===== src/rtl/int_ctrl_pkg.sv =====
// int_ctrl_pkg: shared constants and types for the interrupt controller.
//   N_SRC          number of interrupt sources (matches CP0 HWInt width)
//   ID_W           width of a source index
//   ADDR_*         word offsets of the register window
//   svc_state_t    service depth encoding (IDLE / SVC1 / SVC2)
//   STAT_*_LSB     field positions inside the STATUS register
package int_ctrl_pkg;

    localparam int N_SRC = 6;
    localparam int ID_W  = 3;

    localparam logic [1:0] ADDR_MASK   = 2'd0;
    localparam logic [1:0] ADDR_MODE   = 2'd1;
    localparam logic [1:0] ADDR_PEND   = 2'd2;
    localparam logic [1:0] ADDR_STATUS = 2'd3;

    typedef enum logic [1:0] {
        ST_IDLE = 2'd0,
        ST_SVC1 = 2'd1,
        ST_SVC2 = 2'd2
    } svc_state_t;

    localparam int STAT_DEPTH_LSB = 0;
    localparam int STAT_TOP_LSB   = 4;
    localparam int STAT_SAVED_LSB = 8;

endpackage


===== src/rtl/int_prio_enc.sv =====
// int_prio_enc: priority encoder, highest set bit wins.
//   vec    in   N      request vector
//   valid  out  1      any bit of vec set
//   idx    out  IDX_W  index of the highest set bit (0 when none)
module int_prio_enc #(
    parameter int N     = 6,
    parameter int IDX_W = 3
) (
    input  logic [N-1:0]     vec,
    output logic             valid,
    output logic [IDX_W-1:0] idx
);

    // Ascending scan: later (higher) indices overwrite earlier ones.
    always_comb begin
        valid = 1'b0;
        idx   = '0;
        for (int i = 0; i < N; i++) begin
            if (vec[i]) begin
                valid = 1'b1;
                idx   = IDX_W'(i);
            end
        end
    end

endmodule


===== src/rtl/int_ctrl.sv =====
// int_ctrl: programmable interrupt controller feeding CP0 HWInt.
// Latches level/edge requests per source, applies a mask and tracks the
// source in service with one level of preemption.
//   clk        in   1      system clock
//   reset      in   1      asynchronous active-high reset
//   irq_in     in   N_SRC  device request lines
//   we         in   1      register write strobe
//   addr       in   2      word offset: 0 MASK, 1 MODE, 2 PEND, 3 STATUS
//   wdata      in   32     write data
//   rdata      out  32     combinational read data
//   int_taken  in   1      interrupt exception committed (claim)
//   eret       in   1      eret committed (return)
//   hwint      out  N_SRC  pend & mask & allow
module int_ctrl
    import int_ctrl_pkg::*;
#(
    parameter int N_SRC = int_ctrl_pkg::N_SRC
) (
    input  logic             clk,
    input  logic             reset,
    input  logic [N_SRC-1:0] irq_in,
    input  logic             we,
    input  logic [1:0]       addr,
    input  logic [31:0]      wdata,
    output logic [31:0]      rdata,
    input  logic             int_taken,
    input  logic             eret,
    output logic [N_SRC-1:0] hwint
);

    logic [N_SRC-1:0] mask_reg;
    logic [N_SRC-1:0] mode_reg;
    logic [N_SRC-1:0] pend_reg;
    logic [N_SRC-1:0] pend_next;
    logic [N_SRC-1:0] irq_q_reg;

    svc_state_t       state_reg, state_next;
    logic [ID_W-1:0]  top_reg, top_next;
    logic [ID_W-1:0]  saved_reg, saved_next;

    // State after applying a pending eret; claims are judged against it.
    svc_state_t       pop_state;
    logic [ID_W-1:0]  pop_top;

    logic [N_SRC-1:0] above_cur, above_pop;
    logic [N_SRC-1:0] allow_cur, allow_pop;
    logic [N_SRC-1:0] hwint_pop;
    logic             win_valid;
    logic [ID_W-1:0]  win_id;
    logic             claim_fire;
    logic [N_SRC-1:0] w1c_clr, claim_clr, pend_clr;

    // ---------------- threshold decode and request latching ----------------
    generate
        for (genvar gi = 0; gi < N_SRC; gi++) begin : g_src
            assign above_cur[gi] = (ID_W'(gi) > top_reg);
            assign above_pop[gi] = (ID_W'(gi) > pop_top);
            // Edge bits: a new rising edge beats a same-cycle clear.
            assign pend_next[gi] = mode_reg[gi]
                ? ((irq_in[gi] & ~irq_q_reg[gi]) | (pend_reg[gi] & ~pend_clr[gi]))
                : irq_in[gi];
        end
    endgenerate

    assign w1c_clr   = (we && addr == ADDR_PEND) ? wdata[N_SRC-1:0] : '0;
    assign claim_clr = claim_fire ? (N_SRC'(1) << win_id) : '0;
    assign pend_clr  = w1c_clr | claim_clr;

    always_comb begin
        allow_cur = '0;
        case (state_reg)
            ST_IDLE: allow_cur = '1;
            ST_SVC1: allow_cur = above_cur;
            default: allow_cur = '0;
        endcase
    end

    assign hwint = pend_reg & mask_reg & allow_cur;

    // ---------------- return (pop) stage ----------------
    always_comb begin
        pop_state = state_reg;
        pop_top   = top_reg;
        if (eret) begin
            case (state_reg)
                ST_SVC2: begin
                    pop_state = ST_SVC1;
                    pop_top   = saved_reg;
                end
                ST_SVC1: pop_state = ST_IDLE;
                default: pop_state = state_reg;
            endcase
        end
    end

    always_comb begin
        allow_pop = '0;
        case (pop_state)
            ST_IDLE: allow_pop = '1;
            ST_SVC1: allow_pop = above_pop;
            default: allow_pop = '0;
        endcase
    end

    assign hwint_pop = pend_reg & mask_reg & allow_pop;

    int_prio_enc #(
        .N     (N_SRC),
        .IDX_W (ID_W)
    ) u_win_enc (
        .vec   (hwint_pop),
        .valid (win_valid),
        .idx   (win_id)
    );

    // ---------------- claim stage / next state ----------------
    // In SVC2 allow_pop is zero, so win_valid is never set there.
    always_comb begin
        state_next = pop_state;
        top_next   = pop_top;
        saved_next = saved_reg;
        claim_fire = 1'b0;
        if (int_taken && win_valid) begin
            case (pop_state)
                ST_IDLE: begin
                    claim_fire = 1'b1;
                    state_next = ST_SVC1;
                    top_next   = win_id;
                end
                ST_SVC1: begin
                    claim_fire = 1'b1;
                    state_next = ST_SVC2;
                    saved_next = pop_top;
                    top_next   = win_id;
                end
                default: claim_fire = 1'b0;
            endcase
        end
    end

    always_ff @(posedge clk or posedge reset) begin
        if (reset) begin
            state_reg <= ST_IDLE;
            top_reg   <= '0;
            saved_reg <= '0;
        end else begin
            state_reg <= state_next;
            top_reg   <= top_next;
            saved_reg <= saved_next;
        end
    end

    always_ff @(posedge clk or posedge reset) begin
        if (reset) begin
            mask_reg  <= '0;
            mode_reg  <= '0;
            pend_reg  <= '0;
            irq_q_reg <= '0;
        end else begin
            pend_reg  <= pend_next;
            irq_q_reg <= irq_in;
            if (we && addr == ADDR_MASK) mask_reg <= wdata[N_SRC-1:0];
            if (we && addr == ADDR_MODE) mode_reg <= wdata[N_SRC-1:0];
        end
    end

    // ---------------- register read ----------------
    always_comb begin
        rdata = '0;
        case (addr)
            ADDR_MASK: rdata[N_SRC-1:0] = mask_reg;
            ADDR_MODE: rdata[N_SRC-1:0] = mode_reg;
            ADDR_PEND: rdata[N_SRC-1:0] = pend_reg;
            default: begin
                rdata[STAT_DEPTH_LSB +: 2]  = state_reg;
                rdata[STAT_TOP_LSB +: ID_W]   = top_reg;
                rdata[STAT_SAVED_LSB +: ID_W] = saved_reg;
            end
        endcase
    end

endmodule

===== config.mk =====
export PLATFORM = ihp-sg13g2
export DESIGN_NAME = int_ctrl
export DESIGN_NICKNAME = d
export VERILOG_FILES = /design/src/rtl/int_ctrl_pkg.sv /design/src/rtl/int_prio_enc.sv /design/src/rtl/int_ctrl.sv
export SDC_FILE = /design/constraint.sdc
export NUM_CORES = 1
export LEC_CHECK = 0
export BUFFER_PORTS_ARGS = -buffer_cell sg13g2_buf_2
export CORE_MARGIN = 17
export CORE_UTILIZATION = 50
export DETAILED_ROUTE_END_ITERATION = 8
export PLACE_DENSITY_LB_ADDON = 0.2
export RECOVER_POWER = 25
export SLEW_MARGIN = 10
export SYNTH_ARGS = -nofsm -noshare
export SYNTH_HDL_FRONTEND = slang
export SYNTH_SLANG_ARGS = --single-unit

===== constraint.sdc =====
create_clock -name clk -period 1.6 [get_ports clk]
set_input_delay 0.08 -clock clk [delete_from_list [all_inputs] [get_ports clk]]
set_output_delay 0.08 -clock clk [all_outputs]
set_load 0.01 [all_outputs]

# After elaboration in Yosys (flattened, before gate mapping)
# Cells that the tools add are included.
# word_totals
reg_bits	32
latch_bits	0
ram_bits	0
romBits	0
input_bits	45
output_inout_bits	38
word_cells	103
memories	0
# op_classes
add_sub_neg	0
n_mul	0
div	0
magnitude_cmp	10
n_eq_ne	5
shifts	1
mux	36
bitwise_logic	34
reduce_logical	10
# ops
op	n
6-bit case mux with 2 select lines	2
3-bit two-way mux	7
6-bit bitwise AND	3
2-bit case mux with 3 select lines	3
1-bit two-way mux	16
1-bit bitwise AND	12
2-bit by 3-bit greater-than comparator with 1-bit output, first input constant	4
3-bit greater-than comparator, first input constant	4
6-bit two-way mux	2
1-bit inverter	12
2-bit two-way mux	4
2-bit case mux with 2 select lines	2
2-bit by 1-bit == test with 1-bit output, second input constant	3
1-bit by 3-bit greater-than comparator with 1-bit output, first input constant	2
2-bit logical NOT	3
1-bit bitwise OR	6
6-bit bitwise OR	1
1-bit by 3-bit left shift with 6-bit output, first input constant	1
2-bit == test, second input constant	2
1-bit logical AND	4
3-bit OR reduction	1
2-bit AND reduction	1
2-bit OR reduction	1

# Logic depth before layout (Yosys ltp)
# Gate-level depths: netlist of the first run.
# logic_depth
word_depth	20
depth_mapped	9

# Hierarchy
# A second synthesis of the first run with hierarchy kept.
# hier_totals
cells_unflattened	208
area_unflattened_um2	3567.0
# by_module_without_submodules
module	n_inst	cells_each	area_per_inst_um2
int_ctrl	1	199	3489.0
int_prio_enc	1	9	78.0

# Least setup slack after synthesis of the first run
# Ideal clock, no wire load.
# synth_path
path_type	flip-flop to flip-flop
startpoint	reg state_reg[0]
endpoint	reg pend_reg[0]
setup_time_ns	0.119
arrival_time_ns	1.242
t_required_ns	1.481
setup_slack_ns	0.239
path_stages_with_launch	10
path_cell_list	dfrbpq_1 nand3b_1 buf_4 mux2_2 a21o_1 nand3_1 a221oi_1 buf_4 or4_1 a21o_1
# synth_via
elab_chain_len	20
elab_cells_between_ends	37
# synth_rtl
element	line	text
from (decl)	int_ctrl.sv:37	svc_state_t state_reg, state_next;
from (signal assigned)	int_ctrl.sv:147	state_reg <= state_next;
2-bit by 1-bit == test with 1-bit output / 2-bit == test (equally long branches)	int_ctrl.sv:85	case (state_reg)
2-bit case mux with 2 select lines	int_ctrl.sv:85	
2-bit two-way mux	int_ctrl.sv:84	if (eret) begin
2-bit by 1-bit == test with 1-bit output / 2-bit logical NOT (equally long branches)	int_ctrl.sv:98, int_ctrl.sv:124	
6-bit case mux with 2 select lines	int_ctrl.sv:98	case (pop_state)
6-bit bitwise AND	int_ctrl.sv:105	assign hwint_pop = pend_reg & mask_reg & allow_pop;
1-bit two-way mux (6 in series)	int_prio_enc.sv:19	if (vec[i]) begin
1-bit logical AND	int_ctrl.sv:123	if (int_taken && win_valid) begin
1-bit two-way mux	int_ctrl.sv:123	
6-bit two-way mux *	int_ctrl.sv:66	assign claim_clr = claim_fire ? (N_SRC'(1) << win_id) : '0;
6-bit bitwise OR *	int_ctrl.sv:67	assign pend_clr = w1c_clr | claim_clr;
1-bit inverter *	int_ctrl.sv:60	? ((irq_in[gi] & ~irq_q_reg[gi]) | (pend_reg[gi] & ~pend_clr[gi]))
1-bit bitwise AND *	int_ctrl.sv:60	
1-bit bitwise OR *	int_ctrl.sv:60	
1-bit two-way mux *	int_ctrl.sv:60	
net pend_next[0]	int_ctrl.sv:34	logic [N_SRC-1:0] pend_next;
to (signal assigned)	int_ctrl.sv:160	pend_reg <= pend_next;
to (decl)	int_ctrl.sv:33	logic [N_SRC-1:0] pend_reg;
# Mark *: on every way through the listed nets, which the timed path passes. The rest lies on a longest branch.
# A chain may end at the register's enable or synchronous reset.

# Final worst setup path of the first run
# Same ends and word-level chain as after synthesis.

==> results of run 1 <==
## cells in the final DEF, fill, tap and decap left out
| cell | instances |
|---|---|
| buf_2 | 37 |
| dfrbpq_1 | 32 |
| buf_1 | 28 |
| tielo | 22 |
| nand2_1 | 21 |
| mux2_1 | 20 |
| and2_1 | 16 |
| o21ai_1 | 16 |
| a21oi_1 | 14 |
| buf_4 | 12 |
| inv_1 | 9 |
| nand2b_1 | 7 |
| nor2b_1 | 7 |
| a21o_1 | 7 |
| nand3b_1 | 6 |
| nand3_1 | 6 |
| a22oi_1 | 6 |
| nor3_1 | 6 |
| dlygate4sd3_1 | 6 |
| or2_1 | 5 |
| nor2_1 | 4 |
| mux4_1 | 4 |
| a221oi_1 | 3 |
| and3_1 | 3 |
| and4_1 | 2 |
| mux2_2 | 1 |
| nor4_2 | 1 |
| nor2_2 | 1 |
| or4_1 | 1 |
| buf_8 | 1 |
## cell families after synthesis
| family | synth area share [%] |
|---|---|
| buffers and inverters | 8.50 |
| AO/OA/AOI/OAI | 12.7 |
| AND/OR/NAND/NOR | 21.6 |
| other | 0.197 |
| multiplexers | 14.5 |
| flip-flops | 42.5 |
## stage by stage
| step | instances | setup TNS (ns) |
|---|---|---|
| 6_report | 304 | 0 |
| 5_1_grt | 304 | -0.0142 |
| 4_1_cts | 299 | 0 |
| 3_5_place_dp | 281 | -0.0150 |
| 3_3_place_gp | 281 | 0 |
| 2_1_floorplan | 252 | 0 |
## final cells by class
class | count | share of cell area [%]
multi-input cells | 157 | 40.9
flip-flops and latches | 32 | 35.5
repair buffers | 75 | 15.9
tie cells | 22 | 3.62
clock buffers | 9 | 2.96
inverters | 9 | 1.11
## metal layers
| layer | GRT usage, % | wire length (um) | up-vias | part of all wire [%] |
|---|---|---|---|---|
| Metal5 | 0 | 12 | - | 0.16 |
| Metal1 | - | - | 933 | - |
| Metal3 | 12.2 | 3420 | 50 | 44 |
| Metal4 | 0.298 | 298 | 2 | 3.9 |
| Metal2 | 19.4 | 3960 | 817 | 51 |
## worst paths after layout
kind / to / slack [ns] / cells after the start
max: pend_reg[0] / 0.07 / 11
min: mask_reg[1] / 0.06 / 2
max reg2reg: pend_reg[0] / 0.07 / 11
min reg2reg: pend_reg[4] / 0.33 / 2
max in group asynchronous: mode_reg[1] / 0.92 / 4
min in group asynchronous: irq_q_reg[4] / 0.17 / 2
## power breakdown
group	internal, mW	total, mW	switching (mW)
clock network	0.205	0.389	0.184
logic	0.572	1.15	0.579
registers	1.31	1.40	0.0841
## timing repair
| item | CTS | global route |
|---|---|---|
| setup buffers | 3 | 5 |
| endpoints found under the setup margin | 4 | 12 |
| pin swaps | 1 | 6 |
| hold endpoints to repair | 6 | 0 |
| gates resized for setup | 0 | 7 |
| hold buffers | 6 | 0 |
## worst max-delay path, cell delays in order, from the launching register on
cell and delay (ns):
dfrbpq_1 0.18, nand3b_1 0.10, buf_4 0.10, buf_8 0.08, a22oi_1 0.10, a22oi_1 0.13
buf_1 0.11, o21ai_1 0.10, a22oi_1 0.09, buf_2 0.12, or4_1 0.19, a21o_1 0.12
==> impl_results.md, run 1 <==
- Clk sink count: 32
- Most common cell in the synthesized netlist: dfrbpq_1
- Via count: roughly 1,800
- Routed vias/inst: 5.93
- R2r startpoint: state_reg[0]
- Core ar.: 7110 um^2
- Final WL: between 7000 and 8000 um
- Worst path arrival time: 1.65 ns
- Synth top cells by count: dfrbpq_1, buf_1, nand2_1
- PwrDens: ~670 nW/um^2
- Max-fanout violation count: 0
- Vias in the first global route: 1,894
- Multi-input gate area in the final layout: approximately 1800 um^2
- Setup Viol. Count Final: 0
- Share of cells above drive strength 1: ~17%
- Seq/Total Area, Yosys: a little over two fifths
- Post-DP HPWL: around 5900 um
- Htree depth: 3
- Status: finished, final reports clean
- Period utilization: ~96%
- Synth top area share: 42.5%
- Largest net degree at the start of global routing: 9
- Initial antenna violation count: 0
- Mapped Area: ~3700 um^2
- Top cells by area, synth: dfrbpq_1, mux2_1, buf_1
- Die height: approximately 120 um
- Worst setup margin: approximately 0.071 ns
- # Taps: 0
- Routed len/inst: about 25 um
- Critical Path Fanout Max: 7
- Root buffer cell: buf_4
- Synth Warn #: 1
- Hold WC Path Type: primary input to register
- Mapped Avg Cell Area: 16.0 um^2
- Wire length of the first global-routing pass: 12,000 um
- Drt first pass iters: 4
- Max-cap violations: 0
- Area leader, netlist: dfrbpq_1
- Worst setup SP type: register
- Max transition margin: between 80 and 90%
- GPL Wtd Cong: ~0.49
- CTS tree: built
- Port bufs: 34
- Pre-CTS setup slack: -0.0150 ns
- Die X: about 120 um
- Hold wc startpoint: wdata[1]
- DIE AREA: approximately 14,000 um^2
- CP startpoint: state_reg[0]
- Max Buffers Root-to-Sink: 2
- CTS buffer count: 9
- Netlist cell types: 28
- F_max: between 600 and 700 MHz
- Area delta synth->final: 19.6%
- Ant diodes: 0
- Total GRT Usage: under 10%
- Total power: around 3 mW
- Post-synth top flop: dfrbpq_1
- Antenna-violating nets left: 0
- Synth Instances: between 200 and 250
- P_leak: about 190 nW
- Post-place instance area: between 4000 and 5000 um^2
- Top-Level Pins: slightly above 80
- Reg area: around 1600 um^2
- Initial Utilization: around half
- Worst skew pair latency: ~0.23 ns
- Crit path time final: between 1.5 and 2 ns
- Least-Margin Pin Slew: roughly 0.47 ns
- Drt drc: 0
- Clock-pin slew on the worst setup and hold paths: around 0.04 ns
- Global route total overflow: 0
- Synthesis-stage register bit count: 32
- Final hold vios: 0
- Clock skew: just over 0.003 ns
- Rows: 22
- Critical Path End Type: register
- Post-Layout Inst Area: between 4000 and 5000 um^2
- Max-slew violations: 0
- Fill count: ~390
- Final Net Count: between 300 and 400
- CP required: approximately 1.7 ns
- WS Path Type: register to register
- WHS: between 0.05 and 0.06 ns
- Final Core Density: 62.1%
- DR iter-0 viols: 79
- Peak supply drop: 8020 uV
Power figures use the tool's default switching activity.
==> run 2: changes to the inputs <==
Settings changed: BUFFER_PORTS_ARGS -buffer_cell sg13g2_buf_2 to unset, DONT_BUFFER_PORTS set to 1.
==> impl_results.md, run 2 (synthesis gave the netlist of run 1 again) <==
- Peak supply drop: ~6200 uV
- CTS tree: built
- P_leak: 203 nW
- Critical Path, Cell by Cell: buf_4 -> buf_2 -> a21oi_1 -> o21ai_1 -> nand3_1 -> a221oi_1 -> buf_2 -> nor2_2 -> mux2_1
- Share of cells above drive strength 1: slightly below 8%
- Post-Layout Inst Area: approximately 4200 um^2
- Max Buffers Root-to-Sink: 2
- Worst skew pair latency: about 0.23 ns
- Finished Layout Cells: around 280
- Clock-pin slew on the worst setup and hold paths: roughly 0.04 ns
- CTS buffer count: 9
- DR iter-0 viols: around 110
- Global route total overflow: 0
- Reg2reg path depth: 9
- Rows: 22
- Max-cap violations: 0
- Slowest CP cell: a221oi_1
- Top-Level Pins: 83
- Final WL: ~7500 um
- Commonest non-fill, non-tap cell in the layout: dfrbpq_1
- Most frequent CP cell: buf_2
- RSZ-0062 raised after global routing: yes
- Ant diodes: 0
- Least-Margin Pin Slew: ~0.48 ns
- Post-place instance area: 3790 um^2
- Status: finished, final reports clean
- Max-slew violations: 0
- Hold wc startpoint: wdata[1]
- Placed cells: 247
- Routed vias/inst: slightly above 6
- Initial Utilization: approximately half
- Hold depth: 3
- WS Path Type: register to register
- Hold WC Path Type: primary input to register
- Vias in the first global route: between 1,500 and 2,000
- Crit path time final: about 1.5 ns
- DIE AREA: between 10,000 and 15,000 um^2
- Total GRT Usage: under 10%
- Post-DP HPWL: between 5000 and 6000 um
- Critical Path End Type: register
- Largest net degree at the start of global routing: 13
- Drt first pass iters: 4
- PwrDens: between 600 and 700 nW/um^2
- Period utilization: a little over nine tenths
- Root buffer cell: buf_4
- Clk sink count: 32
- Slowest Stage Delay on Critical Path: 0.21 ns
- Hold EP: pend_reg[1]
- Port bufs: 0
- Worst path arrival time: about 1.6 ns
- GPL Wtd Cong: 0.491
- Most frequent cells in the layout: dfrbpq_1, buf_1, tielo
- Max-fanout violation count: 0
- Final Core Density: about three fifths
- Fill count: between 300 and 400
- CP required: 1.71 ns
- Wire length of the first global-routing pass: ~11,000 um
- Max transition margin: around four fifths
- Area delta synth->final: 14.2%
- Final hold vios: 0
- Worst setup SP type: register
- F_max: 661 MHz
- Via count: between 1,500 and 2,000
- Fin Setup TNS: 0 ns
- Clock skew: 0.00316 ns
- Final Net Count: between 300 and 400
- Drt drc: 0
- Register-to-register setup slack: approximately 0.088 ns
- Top delay family on crit path: compound AO/OA/AOI/OAI gates
- R2r startpoint: state_reg[1]
- Die X: 120 um
- CP bufs+invs: 3
- Core ar.: around 7000 um^2
- Setup Viol. Count Final: 0
- Antenna-violating nets left: 0
- Critical Path Fanout Max: 7
- Die height: approximately 120 um
- Htree depth: 3
- # Taps: 0
- R2R Path End: saved_reg[2]
- Initial antenna violation count: 0
- Routed len/inst: between 20 and 30 um
[run 2: changes by cell type in the layout (fill, tap and decap cells not counted), sizes merged]
cell	previous run	this run
buf	78	44
dlygate4sd3	6	13
[run 2: final cells by class]
cell class	instances	area, um^2	area share (%)
Sequential cell	32	1570	37.2
Clock buffer	9	131	3.10
Timing Repair Buffer	48	504	12.0
Multi-Input combinational cell	157	1800	42.8
Tie cell	22	160	3.79
Inverter	9	49.0	1.16
[run 2: tightest hold or removal path, cell delays in order]
cell	delay [ns]
a21oi_1	0.04
nor2_1	0.05
a21oi_1	0.03
[run 2: metal layers]
layer	vias to the layer above	wire, um	GRT usage, %
Metal1	889	-	-
Metal2	784	3920	18.7
Metal3	31	3400	11.8
Metal4	0	164	0
Metal5	-	0	0
[run 2: what timing repair did]
item                                   in CTS  in global routing
setup buffers                               0                  8
resized for setup                           0                 10
setup endpoints to repair                   0                 13
hold buffers                               12                  1
endpoints found under the hold margin      23                  1
[run 2: stage by stage]
step                      power [mW]  worst slack (ns)  hold slack, ns
final                           2.88            0.0882          0.0150
after global placement          2.38            0.0306           0.113
after CTS                       2.80           0.00293         0.00546
after detailed placement        2.38            0.0280           0.113
after global routing            3.05           -0.0114         0.00255
after floorplan                 2.14             0.239           0.112
[run 2: where the power goes]
part / total [mW] / internal [mW] / switching [mW]
Clock: 0.391 / 0.205 / 0.185
Sequential: 1.42 / 1.31 / 0.108
Combinational: 1.07 / 0.536 / 0.535
Total: 2.88 / 2.05 / 0.828
[run 2: how the worst max path moves through the flow]
stage	start	end	slack (ns)	cells past startpoint
finish	state_reg[1]	saved_reg[2]	0.09	9
CTS	state_reg[0]	pend_reg[0]	0.003	9
global route	state_reg[1]	pend_reg[3]	-0.01	11
detailed placement	state_reg[0]	pend_reg[0]	0.03	9
global placement	state_reg[0]	pend_reg[0]	0.03	9
floorplan	state_reg[0]	pend_reg[0]	0.24	9
==> run 3: changes to the inputs <==
Settings changed: CORE_UTILIZATION 50 to 55.
==> impl_results.md, run 3 (synthesis gave the netlist of run 1 again) <==
- Critical Path, Cell by Cell: buf_2 -> buf_8 -> nand3b_1 -> a21o_1 -> and2_2 -> o21ai_1 -> a221oi_1 -> buf_1 -> or4_1 -> a21o_1
- Critical Path End Type: register
- Worst setup SP type: register
- Reg2reg path depth: 10
- Slowest CP cell: or4_1
- Max transition margin: around four fifths
- Max-cap violations: 0
- Wire length of the first global-routing pass: around 12,000 um
- Die height: 116 um
- Initial Utilization: about 57%
- CP startpoint: state_reg[0]
- Final WL: about 7600 um
- Post-DP HPWL: 5870 um
- Ant diodes: 0
- CTS buffer count: 9
- CP required: ~1.7 ns
- Crit path time final: between 1.5 and 2 ns
- Initial antenna violation count: 0
- Hold WC Path Type: primary input to register
- Slowest Stage Delay on Critical Path: about 0.21 ns
- DR iter-0 viols: approximately 150
- Htree depth: 3
- WS Path Type: register to register
- Core ar.: 6480 um^2
- Largest net degree at the start of global routing: 13
- Top-Level Pins: between 80 and 90
- Period utilization: between 90% and 100%
- Via count: 1,734
- DIE AREA: 13,400 um^2
- Int Power: around 2.0 mW
- Critical Path Fanout Max: 7
- Status: finished, final reports clean
- Register-to-register setup slack: roughly 0.066 ns
- Drt first pass iters: 4
- Antenna-violating nets left: 0
- Port bufs: 0
- Pre-CTS setup slack: -0.0716 ns
- Most frequent CP cell: a21o_1
- Max-slew violations: 0
- Final hold vios: 0
- Peak supply drop: approximately 4500 uV
- Routed len/inst: 28.3 um
- R2r startpoint: state_reg[0]
- Register share of total power: about half
- Most frequent cells in the layout: dfrbpq_1, tielo, nand2_1
- CTS tree: built
- Setup Viol. Count Final: 0
- Max Buffers Root-to-Sink: 2
- Least-Margin Pin Slew: 0.514 ns
- Clk sink count: 32
- Clk network pwr share: around an eighth
- Clock-pin slew on the worst setup and hold paths: roughly 0.04 ns
- Fin Setup TNS: 0 ns
- Drt drc: 0
- Total GRT Usage: roughly 8%
- P_leak: about 170 nW
- End of the critical path: pend_reg[0]
- Worst skew pair latency: approximately 0.22 ns
- Global route total overflow: 0
- F_max: 652 MHz
- RSZ-0062 raised after global routing: yes
- R2R Path End: pend_reg[0]
- Root buffer cell: buf_4
- PwrDens: roughly 690 nW/um^2
- Share of cells above drive strength 1: under 10%
- # Taps: 0
- Vias in the first global route: 1,736
- Logic pwr share: between 30% and 40%
- Commonest non-fill, non-tap cell in the layout: dfrbpq_1
- Area delta synth->final: 12.7%
- GPL Wtd Cong: 0.510
- Switching share of power: ~29%
- Clock skew: about 0.0036 ns
- Worst path arrival time: 1.64 ns
- Die X: about 120 um
- Final Net Count: between 300 and 400
- Rows: 21
- Max-fanout violation count: 0
- Net Sw Power: slightly above 0.8 mW
- Worst setup margin: about 0.066 ns
- Routed vias/inst: approximately 6.4
[run 3: worst min path at each step]
stage | cells past startpoint | from | to
6_report | 3 | wdata[1] | pend_reg[1]
5_1_grt | 3 | wdata[1] | pend_reg[1]
4_1_cts | 3 | wdata[1] | pend_reg[1]
3_5_place_dp | 0 | irq_in[1] | irq_q_reg[1]
3_3_place_gp | 0 | irq_in[0] | irq_q_reg[0]
2_1_floorplan | 0 | irq_in[0] | irq_q_reg[0]
[run 3: area by class of cell]
| class | instances | area [um^2] |
|---|---|---|
| Multi-Input combinational cell | 157 | 1810 |
| Fill cell | 330 | 2320 |
| Timing Repair Buffer | 40 | 446 |
| Sequential cell | 32 | 1570 |
| Inverter | 9 | 50.8 |
| Tie cell | 22 | 160 |
| Clock buffer | 9 | 131 |
[run 3: per-stage QoR]
step                      power (mW)  utilization [%]  hold WS (ns)  cell area [um^2]  cells
after floorplan                 2.14                -         0.112              3840    252
after global placement          2.33             57.8         0.113              3740    241
after detailed placement        2.36             57.8         0.113              3740    241
after CTS                       2.79             63.3        0.0176              4100    265
after global routing            3.01             64.3        0.0143              4160    269
final                           2.86             64.3        0.0295              4160    269
[run 3: power by group through the flow]
stage / clock (mW) / combinational, mW / sequential [mW]
after global placement: 0 / 0.915 / 1.42
after CTS: 0.387 / 0.983 / 1.42
after detailed placement: 0 / 0.932 / 1.43
after floorplan: 0 / 0.742 / 1.40
final: 0.380 / 1.07 / 1.42
after global routing: 0.417 / 1.16 / 1.44
[run 3: critical path, delay by kind of cell, from the launching register on]
family | cells | cell delay, ns
flip-flops | 1 | 0.19
buffers and inverters | 3 | 0.30
AND/OR/NAND/NOR | 3 | 0.41
AO/OA/AOI/OAI | 4 | 0.51
[run 3: metal layers]
layer | track usage, % | wire length [um] | share of wire (%) | vias up
Metal2 | 21.5 | 4180 | 55 | 826
Metal3 | 11.6 | 3270 | 43 | 45
Metal1 | - | - | - | 863
Metal5 | 0 | 0 | 0 | -
Metal4 | 0.0705 | 172 | 2.3 | 0
[run 3: timing repair]
item,CTS,global route
resized for setup,0,9
endpoints found under the setup margin,7,11
hold buffers,12,0
setup buffers,3,4
pin swaps,1,6
cloned,0,0
endpoints found under the hold margin,22,0
